[config.mk]
export PLATFORM = asap7
export DESIGN_NAME = pending_event_dispatcher
export DESIGN_NICKNAME = d
export VERILOG_FILES = /design/src/rtl/pending_event_dispatcher.sv
export SDC_FILE = /design/constraint.sdc
export NUM_CORES = 1
export LEC_CHECK = 0
export BUFFER_PORTS_ARGS = -buffer_cell BUFx2_ASAP7_75t_R
export CORE_MARGIN = 0.75
export CORE_UTILIZATION = 34
export CORNER = BC
export CTS_BUF_LIST = BUFx4_ASAP7_75t_R BUFx8_ASAP7_75t_R
export CTS_CLUSTER_DIAMETER = 5
export DETAILED_ROUTE_END_ITERATION = 8
export SLEW_MARGIN = 20
export SYNTH_ARGS = -nofsm -noshare
export SYNTH_HDL_FRONTEND = slang
export SYNTH_SLANG_ARGS = --single-unit
[constraint.sdc]
# times in ps, capacitances in fF
create_clock -name clk -period 277 [get_ports clk]
set_clock_uncertainty 20 [all_clocks]
set_input_delay 13.85 -clock clk [delete_from_list [all_inputs] [get_ports clk]]
set_output_delay 13.85 -clock clk [all_outputs]
set_load 1 [all_outputs]
[src/rtl/pending_event_dispatcher.sv]
// ---------------------------------------------------------------------------
// pending_event_dispatcher
//
// Latches NUM_INPUTS independent event bits into sticky pending flags and
// hands them back out one at a time over a valid/ready handshake. The
// consumer learns which inputs fired, not only that something fired.
// Service order is round-robin starting from the slot after the last one
// dispatched, so no input can be starved.
//
// Ports
//   clk           in   1            rising-edge clock
//   rst_n         in   1            synchronous reset, active-low
//   event_in      in   NUM_INPUTS   per-bit event pulses, sampled every cycle
//   evt_valid     out  1            dispatch offer valid
//   evt_ready     in   1            consumer accepts when evt_valid & evt_ready
//   evt_idx       out  IDX_W        index of the offered event
//   evt_onehot    out  NUM_INPUTS   one-hot of evt_idx, zero when !evt_valid
//   any_pending   out  1            OR of the pending flags
//   overflow      out  1            sticky: an event hit an already-set flag
//   overflow_clr  in   1            clears overflow (a new set wins)
// ---------------------------------------------------------------------------
module pending_event_dispatcher #(
    parameter int NUM_INPUTS = 8
) (
    input  logic                                          clk,
    input  logic                                          rst_n,
    input  logic [NUM_INPUTS-1:0]                         event_in,
    output logic                                          evt_valid,
    input  logic                                          evt_ready,
    output logic [((NUM_INPUTS > 1) ? $clog2(NUM_INPUTS) : 1)-1:0] evt_idx,
    output logic [NUM_INPUTS-1:0]                         evt_onehot,
    output logic                                          any_pending,
    output logic                                          overflow,
    input  logic                                          overflow_clr
);

    localparam int IDX_W = (NUM_INPUTS > 1) ? $clog2(NUM_INPUTS) : 1;

    typedef enum logic {
        IDLE  = 1'b0,
        OFFER = 1'b1
    } state_t;

    state_t                  state;
    logic [NUM_INPUTS-1:0]   pending;
    logic [NUM_INPUTS-1:0]   clr_mask;
    logic [IDX_W-1:0]        ptr;
    logic [IDX_W-1:0]        next_ptr;
    logic [IDX_W-1:0]        sel_idx;
    logic [IDX_W-1:0]        cand;
    logic [IDX_W:0]          sum;
    logic                    sel_found;
    logic                    accept;
    logic                    ovf_set;

    assign accept      = (state == OFFER) && evt_ready;
    assign clr_mask    = accept ? evt_onehot : '0;
    assign any_pending = |pending;

    // Only a flag that survives this cycle can be "hit twice"; an event on the
    // bit being accepted right now is a fresh event, not an overflow.
    assign ovf_set = |(event_in & pending & ~clr_mask);

    // Slot after the one just served, wrapping at the last input.
    assign next_ptr = (evt_idx == IDX_W'(NUM_INPUTS - 1)) ? '0 : evt_idx + IDX_W'(1);

    // Round-robin pick: first set flag scanning ptr, ptr+1, ... modulo
    // NUM_INPUTS. The sum is one bit wider so the wrap is a single subtract.
    // NOTE: every variable written here is given a default first so no path
    // leaves it unassigned, which would otherwise infer a latch.
    always_comb begin
        sel_found = 1'b0;
        sel_idx   = '0;
        sum       = '0;
        cand      = '0;
        for (int i = 0; i < NUM_INPUTS; i++) begin
            sum = {1'b0, ptr} + (IDX_W + 1)'(i);
            if (sum >= (IDX_W + 1)'(NUM_INPUTS)) begin
                sum = sum - (IDX_W + 1)'(NUM_INPUTS);
            end
            cand = sum[IDX_W-1:0];
            if (!sel_found && pending[cand]) begin
                sel_found = 1'b1;
                sel_idx   = cand;
            end
        end
    end

    // Pending flags and the sticky overflow bit.
    // NOTE: state is updated with non-blocking assignments so every register
    // samples the pre-edge values, independent of statement order.
    always_ff @(posedge clk) begin
        if (!rst_n) begin
            pending  <= '0;
            overflow <= 1'b0;
        end else begin
            pending <= (pending & ~clr_mask) | event_in;
            if (ovf_set) begin
                overflow <= 1'b1;
            end else if (overflow_clr) begin
                overflow <= 1'b0;
            end
        end
    end

    // Dispatch FSM. IDLE and OFFER alternate, so at most one dispatch every
    // two cycles; the offered flag stays set in pending until accepted.
    always_ff @(posedge clk) begin
        if (!rst_n) begin
            state      <= IDLE;
            ptr        <= '0;
            evt_valid  <= 1'b0;
            evt_idx    <= '0;
            evt_onehot <= '0;
        end else begin
            case (state)
                IDLE: begin
                    if (sel_found) begin
                        evt_idx    <= sel_idx;
                        evt_onehot <= NUM_INPUTS'(1) << sel_idx;
                        evt_valid  <= 1'b1;
                        state      <= OFFER;
                    end
                end
                OFFER: begin
                    // Offer is held untouched until the consumer takes it.
                    if (evt_ready) begin
                        evt_valid  <= 1'b0;
                        evt_onehot <= '0;
                        ptr        <= next_ptr;
                        state      <= IDLE;
                    end
                end
                default: state <= IDLE;
            endcase
        end
    end

endmodule
==> results.sh, run 1 <==
export IMPL_outcome="finished with violations"
export IMPL_violations="negative setup slack"
export IMPL_synthFlopType="DFFHQNx1"
export IMPL_final_layout_size_suffix_gt1_frac=0.622
export IMPL_p_leak_nw=25.8
export IMPL_setup_slack_ps=-24.1
export IMPL_rows=33
export IMPL_dieHeight_um=10.7
export IMPL_clockRootBuffer="BUFx4"
export IMPL_fin_area_um2=38.4
export IMPL_firstDrtPassIters=4
export IMPL_synthTopCellsByCount="INVx1, OA211x2, DFFHQNx1, OA21x2, OR3x1"
export IMPL_numCtsBuffers=3
export IMPL_place_gp_congestion=0.556
export IMPL_wl_m3_um=349
export IMPL_grt_pass1_wl_mm=1.08
export IMPL_drtAntennaViolNets=0
export IMPL_synth_top_cell_area_share=0.254
export IMPL_htreeDepth=1
export IMPL_max_freq_mhz=3320
export IMPL_grt_use_total=0.0746
export IMPL_vias_per_cell=6.58
export IMPL_syn_nets=244
export IMPL_hold_viol=0
export IMPL_fin_nets=338
export IMPL_maxCapViolCount=0
export IMPL_hold_class="in -> reg"
export IMPL_wl_m4_um=53
export IMPL_cts_max_path_buffers=2
export IMPL_routed_wl_um=687
export IMPL_avgSynthCellArea_um2=0.124
export IMPL_rsz0062_at_grt="true"
export IMPL_clk_latency_ps=41
export IMPL_core_um2=81.3
export IMPL_port_buffers=25
export IMPL_setup_viol=13
export IMPL_grt_overflow=0
export IMPL_min_period_over_period=1.09
export IMPL_m2_length_um=275
export IMPL_drt_iter0_drc=24
export IMPL_drv_slew=0
export IMPL_syn2layout_area_growth_pct=33.9
export IMPL_grt_max_degree=29
export IMPL_critPathKind="reg -> out"
export IMPL_placed_cell_area_um2=34.7
export IMPL_worstPathRequired_ps=243
export IMPL_synthDistinctLibCells=39
export IMPL_worst_pin_slew_ps=74.1
export IMPL_syn_cell_area_um2=28.7
export IMPL_slew_headroom=0.768
export IMPL_place_ws_ps=-16.8
export IMPL_p_per_area_nw_per_um2=14600
export IMPL_die_w_um=10.7
export IMPL_synthTopCellsByArea="DFFHQNx1, OA211x2, OA21x2"
export IMPL_cts_tree="done"
export IMPL_synthArstFlopShare=0
export IMPL_endpoint_kind="output pin"
export IMPL_dp_hpwl_um=537
export IMPL_yosys_warnings=1
export IMPL_insertedDiodeCount=0
export IMPL_crit_path_start_kind="flop"
export IMPL_drc=0
export IMPL_ios=26
export IMPL_synthCells=232
export IMPL_worstPathArrival_ps=267
export IMPL_wl_per_cell_um=1.76
export IMPL_fp_dieArea_um2=114
export IMPL_numClockSinks=25
export IMPL_synth_yosys_seq_area_share=0.254
export IMPL_synth_seq_cells=25
export IMPL_grt_pass1_vias=2425
export IMPL_layout_min_cycle_time_ps=301
export IMPL_vdd_drop_max_uv=2840
export IMPL_yosys_area_top_type="DFFHQNx1"
export IMPL_vias=2572
export IMPL_initial_core_util=0.353
export IMPL_crit_fanout=7
export IMPL_clkTransAtPathRegs_ps=21
## power breakdown
part	leakage, nW	total (mW)	switching [mW]	internal (mW)
Combinational	21.5	0.320	0.145	0.175
Sequential	4.05	0.168	0.0127	0.155
Clock	0.294	0.0736	0.0451	0.0286
Total	25.8	0.562	0.203	0.359
## per-stage QoR
step | std cells | hold slack [ps] | util | total power [mW] | setup TNS (ps)
global route | 391 | 2.22 | 0.472 | 0.581 | -318
global placement | 350 | 11.8 | 0.427 | 0.466 | -151
floorplan | 232 | -0.555 | - | 0.388 | -154
finish | 391 | 2.56 | 0.472 | 0.562 | -237
CTS | 385 | 1.53 | 0.464 | 0.550 | -176
detailed placement | 350 | 12.1 | 0.427 | 0.466 | -165
## cell families (layout without fill, tap and decap cells)
kind of cell / count (synthesis) / count (layout) / synth area share
AO/OA/AOI/OAI: 92 / 92 / 0.387
buffers and inverters: 39 / 132 / 0.0849
flip-flops: 25 / 25 / 0.254
AND/OR/NAND/NOR: 68 / 68 / 0.229
XOR/XNOR: 8 / 8 / 0.0447
## routing by layer
metal | global-route usage | part of all wire | vias to the layer above
M1 | - | - | 1039
M7 | 0 | 0 | -
M2 | 0.173 | 0.40 | 1377
M3 | 0.160 | 0.51 | 145
M4 | 0.0119 | 0.077 | 11
M5 | 0.0139 | 0.012 | 0
M6 | 0 | 0 | 0
## layout by cell type (no fill, tap or decap), types with 5 or more instances in the layout
cell type / instances
BUFx2: 54
BUFx3: 41
INVx1: 26
OA211x2: 26
OA21x2: 25
DFFHQNx1: 24
OR3x1: 18
NAND2x1: 13
AO32x2: 8
AO21x1: 7
XNOR2x2: 6
AND2x2: 6
OR2x2: 6
NOR2x1: 6
AO22x1: 5
AND3x1: 5
## sequential cells by signal (all words and copies together) (netlist names)
signal	flops
state	1
evt_idx	3
ptr	3
overflow	1
evt_onehot	8
evt_valid	1
pending	8
## critical path: stages (launching register included)
cell,delay [ps]
DFFHQNx1,51
BUFx10,25
NAND2x2,6
OA211x2,32
OR3x2,27
AO22x2,24
OR4x1,29
BUFx3,17
BUFx3,13
## worst paths after layout
path | start | to | slack [ps] | cells after the start
hold reg to reg | evt_onehot[3] | evt_onehot[3] | 29 | 2
hold / removal | event_in[6] | pending[6] | 3 | 5
setup reg to reg | ptr[1] | evt_onehot[0] | -22 | 10
setup / recovery | ptr[1] | any_pending | -24 | 8
## timing repair
action,in CTS,in global routing
setup endpoints to repair,11,13
setup buffers,1,4
hold endpoints to repair,17,0
resized for setup,8,2
cloned,0,2
hold buffers,30,0
pin swaps,1,8
## area by class of cell
type | instances | area, um2
tap | 66 | 1.92
inverter | 28 | 1.25
sequential | 25 | 7.30
clock inverter | 1 | 0.0875
timing repair buffer | 100 | 8.24
clock buffer | 3 | 0.306
multi-input combinational | 168 | 19.3
fill | 426 | 42.9
Power figures use the tool's default switching activity.
==> run 2, diff against run 1 <==
Settings changed: CORE_MARGIN 0.75 to 0.5, CORE_UTILIZATION 34 to 60, PLACE_DENSITY from default to 0.83.
Clock period 277 ps to 350 ps, I/O delays scaled along.
==> run 2 against run 1 <==
Net effect:
- the run now ends clean
- clock-buffer cell count unchanged
- critical path depth decreased by 2
- cell area down 12%
- global-route usage is 5.1 points higher
- first-iteration DRC count is 38% higher
- worst hold slack gained 3.3 ps
- clock power decreased by 21%
- register-to-register slack improved by 41 ps
- sequential share of layout area up 2.7 points
- non-clock buffer count down 43
- core utilization up 25 points
- flip-flop and latch count did not move
- largest power group unchanged
==> results.sh, run 2 (synthesis results as in run 1) <==
export IMPL_wl_m4_um=55
export IMPL_grt_pass1_vias=2164
export IMPL_placed_cell_area_um2=31.1
export IMPL_grt_overflow=0
export IMPL_drt_iter0_drc=33
export IMPL_dp_hpwl_um=444
export IMPL_grt_max_degree=36
export IMPL_p_per_area_nw_per_um2=11800
export IMPL_cts_max_path_buffers=2
export IMPL_max_stage_delay_ps=56
export IMPL_core_um2=46.3
export IMPL_cts_tree="done"
export IMPL_wl_m3_um=320
export IMPL_grt_pass1_wl_um=954
export IMPL_htreeDepth=1
export IMPL_pwr_share_comb=0.519
export IMPL_mostFrequentLayoutCells="BUFx2, INVx1, OA211x2"
export IMPL_clkTransAtPathRegs_ps=21
export IMPL_slew_headroom=0.766
export IMPL_dieHeight_um=7.91
export IMPL_drtAntennaViolNets=0
export IMPL_port_buffers=25
export IMPL_numClockSinks=25
export IMPL_fin_nets=295
export IMPL_seq_power_share=0.335
export IMPL_rsz0062_at_grt="false"
export IMPL_syn2layout_area_growth_pct=17.2
export IMPL_initial_core_util=0.620
export IMPL_crit_path_start_kind="flop"
export IMPL_setup_viol=0
export IMPL_maxCapViolCount=0
export IMPL_routed_wl_um=592
export IMPL_die_w_um=7.91
export IMPL_final_layout_size_suffix_gt1_frac=0.543
export IMPL_min_period_over_period=0.957
export IMPL_wl_per_cell_um=1.78
export IMPL_crit_path_top_delay_cell="DFFHQNx1"
export IMPL_grt_use_total=0.126
export IMPL_vias_per_cell=7.33
export IMPL_cts_resized=0
export IMPL_hold_ws_ps=5.86
export IMPL_insertedDiodeCount=0
export IMPL_crit_chain="INVx2 > OA211x2 > OR3x1 > AO22x2 > OR4x1 > BUFx2"
export IMPL_max_freq_mhz=2990
export IMPL_hold_viol=0
export IMPL_worst_pin_slew_ps=74.8
export IMPL_endpoint_kind="output pin"
export IMPL_p_clk_frac=0.146
export IMPL_final_common_cell="BUFx2"
export IMPL_place_gp_congestion=0.570
export IMPL_total_power_mw=0.396
export IMPL_p_leak_nw=21.1
export IMPL_cts_hold_buf=29
export IMPL_clk_latency_ps=41
export IMPL_top_layer_used="M5"
export IMPL_crit_fanout=13
export IMPL_fp_dieArea_um2=62.6
export IMPL_outcome="complete, no violations"
export IMPL_post_cts_setup_buffer_count=0
export IMPL_firstDrtPassIters=4
export IMPL_rows=25
export IMPL_p_sw_mw=0.148
export IMPL_layout_min_cycle_time_ps=335
export IMPL_critPathKind="reg -> out"
export IMPL_finalSetupTns_ps=0
export IMPL_top_regs="evt_onehot x8, pending x8"
export IMPL_internal_power_mw=0.248
export IMPL_switching_share=0.374
export IMPL_worstPathArrival_ps=297
export IMPL_hold_class="in -> reg"
export IMPL_numCtsBuffers=3
export IMPL_drc=0
export IMPL_worstPathRequired_ps=313
export IMPL_clockRootBuffer="BUFx4"
export IMPL_fin_area_um2=33.6
export IMPL_vdd_drop_max_uv=2770
export IMPL_ios=26
export IMPL_m2_length_um=200
export IMPL_drv_slew=0
export IMPL_vias=2435
==> run 2: critical path: cells and delay by family (launching register included) <==
| family | cells | cell delay, ps |
|---|---|---|
| and+or+nand+nor | 2 | 76 |
| AOI/OAI and AO/OA | 2 | 75 |
| DFF | 1 | 56 |
| buffers and inverters | 2 | 45 |
==> run 2: power groups by stage <==
stage	combinational, mW	sequential, mW	clock (mW)
after global placement	0.194	0.137	0
final	0.206	0.133	0.0580
after detailed placement	0.194	0.137	0
after global routing	0.212	0.133	0.0613
after CTS	0.203	0.133	0.0586
after floorplan	0.171	0.135	0
==> run 2: path summary, 6_finish.rpt <==
| check | start | endpoint | slack (ps) | cells past startpoint |
|---|---|---|---|---|
| hold / removal | evt_ready | ptr[0] | 6 | 4 |
| setup / recovery | ptr[0] | any_pending | 15 | 6 |
| setup reg to reg | ptr[0] | evt_onehot[2] | 19 | 8 |
| hold reg to reg | evt_onehot[5] | evt_onehot[5] | 30 | 2 |
==> run 2: final cells by class <==
cell class,instances,area (um2)
Clock inverter,1,0.0875
Inverter,28,1.25
Clock buffer,3,0.306
Multi-Input combinational cell,168,19.0
Tap cell,50,1.46
Fill cell,239,12.7
Timing Repair Buffer,57,4.26
Sequential cell,25,7.29
==> run 2: stage by stage <==
step / worst slack (ps) / util / instances
6_report: 15.1 / 0.726 / 332
5_1_grt: 7.83 / 0.726 / 332
4_1_cts: 17.8 / 0.726 / 332
3_5_place_dp: 20.3 / 0.672 / 299
3_3_place_gp: 25.3 / 0.672 / 299
2_1_floorplan: 45.8 / - / 232
==> run 2: layer usage <==
layer,vias up,global-route usage
M7,-,0
M6,0,0
M5,0,0.0336
M4,20,0.0188
M3,168,0.281
M2,1293,0.270
M1,954,-
==> run 3, diff against run 2 <==
Settings changed: REMOVE_ABC_BUFFERS from default to 1.
==> run 3 against run 2 <==
Net effect:
- worst hold slack improved by 0.89 ps
- largest power group unchanged
- setup slack better by 7.0 ps
- sequential power is essentially flat
- highest routed layer unchanged
- routed wire length grew 7.3%
- die area stayed put
- via count is 4.6% higher
- clock-buffer cell count is 1 higher
- cell count is 0.60% higher
==> results.sh, run 3 (synthesis results as in run 1) <==
export IMPL_max_freq_mhz=3050
export IMPL_placed_cell_area_um2=31.3
export IMPL_ios=26
export IMPL_clockRootBuffer="BUFx4"
export IMPL_fin_area_um2=33.8
export IMPL_vias_per_cell=7.62
export IMPL_endpoint_kind="output pin"
export IMPL_p_clk_frac=0.149
export IMPL_place_gp_congestion=0.566
export IMPL_multi_input_area_um2=19.0
export IMPL_syn2layout_area_growth_pct=17.8
export IMPL_fill_cells=238
export IMPL_internal_power_mw=0.254
export IMPL_r2r_start="ptr[0]"
export IMPL_crit_fanout=12
export IMPL_cts_resized=0
export IMPL_critPathKind="reg -> out"
export IMPL_firstDrtPassIters=3
export IMPL_grt_overflow=0
export IMPL_crit_path_start_kind="flop"
export IMPL_clk_latency_ps=40
export IMPL_worst_pin_slew_ps=79.3
export IMPL_grt_max_degree=29
export IMPL_worstPathArrival_ps=290
export IMPL_fp_dieArea_um2=62.6
export IMPL_vdd_drop_max_uv=2700
export IMPL_hold_class="in -> reg"
export IMPL_hold_start="evt_ready"
export IMPL_layout_min_cycle_time_ps=328
export IMPL_ff2ff_path_depth=9
export IMPL_grt_pass1_wl_mm=1.01
export IMPL_switching_share=0.366
export IMPL_core_um2=46.3
export IMPL_holdPathStages=4
export IMPL_top_regs="evt_onehot x8, pending x8"
export IMPL_numCtsBuffers=3
export IMPL_setup_slack_ps=22.0
export IMPL_htreeDepth=1
export IMPL_rows=25
export IMPL_rsz0062_at_grt="false"
export IMPL_mostFrequentLayoutCells="BUFx2, INVx1, OA211x2"
export IMPL_cts_tree="done"
export IMPL_vias=2546
export IMPL_drtAntennaViolNets=0
export IMPL_cts_max_path_buffers=2
export IMPL_final_layout_size_suffix_gt1_frac=0.546
export IMPL_seq_power_share=0.330
export IMPL_dp_hpwl_um=461
export IMPL_p_sw_mw=0.147
export IMPL_grt_use_total=0.134
export IMPL_die_w_um=7.91
export IMPL_slew_headroom=0.752
export IMPL_hold_viol=0
export IMPL_drt_iter0_drc=37
export IMPL_initial_core_util=0.620
export IMPL_min_period_over_period=0.937
export IMPL_outcome="complete, no violations"
export IMPL_insertedDiodeCount=0
export IMPL_maxCapViolCount=0
export IMPL_drv_slew=0
export IMPL_place_ws_ps=24.4
export IMPL_worstPathRequired_ps=313
export IMPL_p_leak_nw=21.3
export IMPL_wl_per_cell_um=1.90
export IMPL_routed_wl_um=635
export IMPL_dieHeight_um=7.91
export IMPL_pwr_share_comb=0.520
export IMPL_setup_viol=0
export IMPL_seq_area_um2=7.29
export IMPL_final_common_cell="BUFx2"
export IMPL_grt_pass1_vias=2231
export IMPL_p_per_area_nw_per_um2=11900
export IMPL_port_buffers=25
export IMPL_drc=0
export IMPL_clkTransAtPathRegs_ps=19
export IMPL_fin_nets=297
export IMPL_startpoint="ptr[0]"
export IMPL_numClockSinks=25
run 3: power groups by stage:
stage	registers [mW]	logic [mW]	clock network (mW)
final	0.133	0.209	0.0599
after global routing	0.133	0.216	0.0625
after CTS	0.132	0.205	0.0597
after detailed placement	0.136	0.197	0
after global placement	0.136	0.196	0
after floorplan	0.140	0.160	0
run 3: area by class of cell:
class / instances / area share
clock buffer: 4 / 0.0121
inverter: 28 / 0.0371
multi-input combinational: 168 / 0.561
sequential: 25 / 0.216
tap: 50 / 0.0431
timing repair buffer: 59 / 0.131
run 3: worst max-delay path, stage by stage, from the launching register on:
cell,delay (ps)
DFFHQNx1,49
BUFx3,25
NOR2x1,14
XNOR2x2,33
OR3x1,31
AO22x2,31
OR4x1,44
BUFx2,23
run 3: path summary, 6_finish.rpt:
path | end | slack, ps
setup / recovery | any_pending | 22
hold reg to reg | evt_onehot[5] | 31
setup reg to reg | evt_onehot[7] | 25
hold / removal | ptr[2] | 7
run 3: stage by stage:
| step | power (mW) | util | hold WS [ps] | setup TNS, ps | std cells |
|---|---|---|---|---|---|
| 4_1_cts | 0.398 | 0.729 | 0.300 | 0 | 333 |
| 3_5_place_dp | 0.333 | 0.676 | 15.5 | 0 | 301 |
| 5_1_grt | 0.411 | 0.730 | 5.71 | 0 | 334 |
| 6_report | 0.401 | 0.730 | 6.75 | 0 | 334 |
| 2_1_floorplan | 0.300 | - | -2.27 | -123 | 221 |
| 3_3_place_gp | 0.333 | 0.676 | 15.3 | 0 | 301 |
run 3: repair_timing:
action | 4_1_cts | 5_1_grt
endpoints found under the hold margin | 12 | 1
hold buffers | 28 | 1
setup buffers | 0 | 0
run 3: metal layers:
| metal | wire (um) | GRT usage |
|---|---|---|
| M2 | 207 | 0.297 |
| M3 | 341 | 0.298 |
| M4 | 74 | 0.0181 |
| M5 | 12 | 0.0241 |
| M6 | 0 | 0 |
| M7 | 0 | 0 |
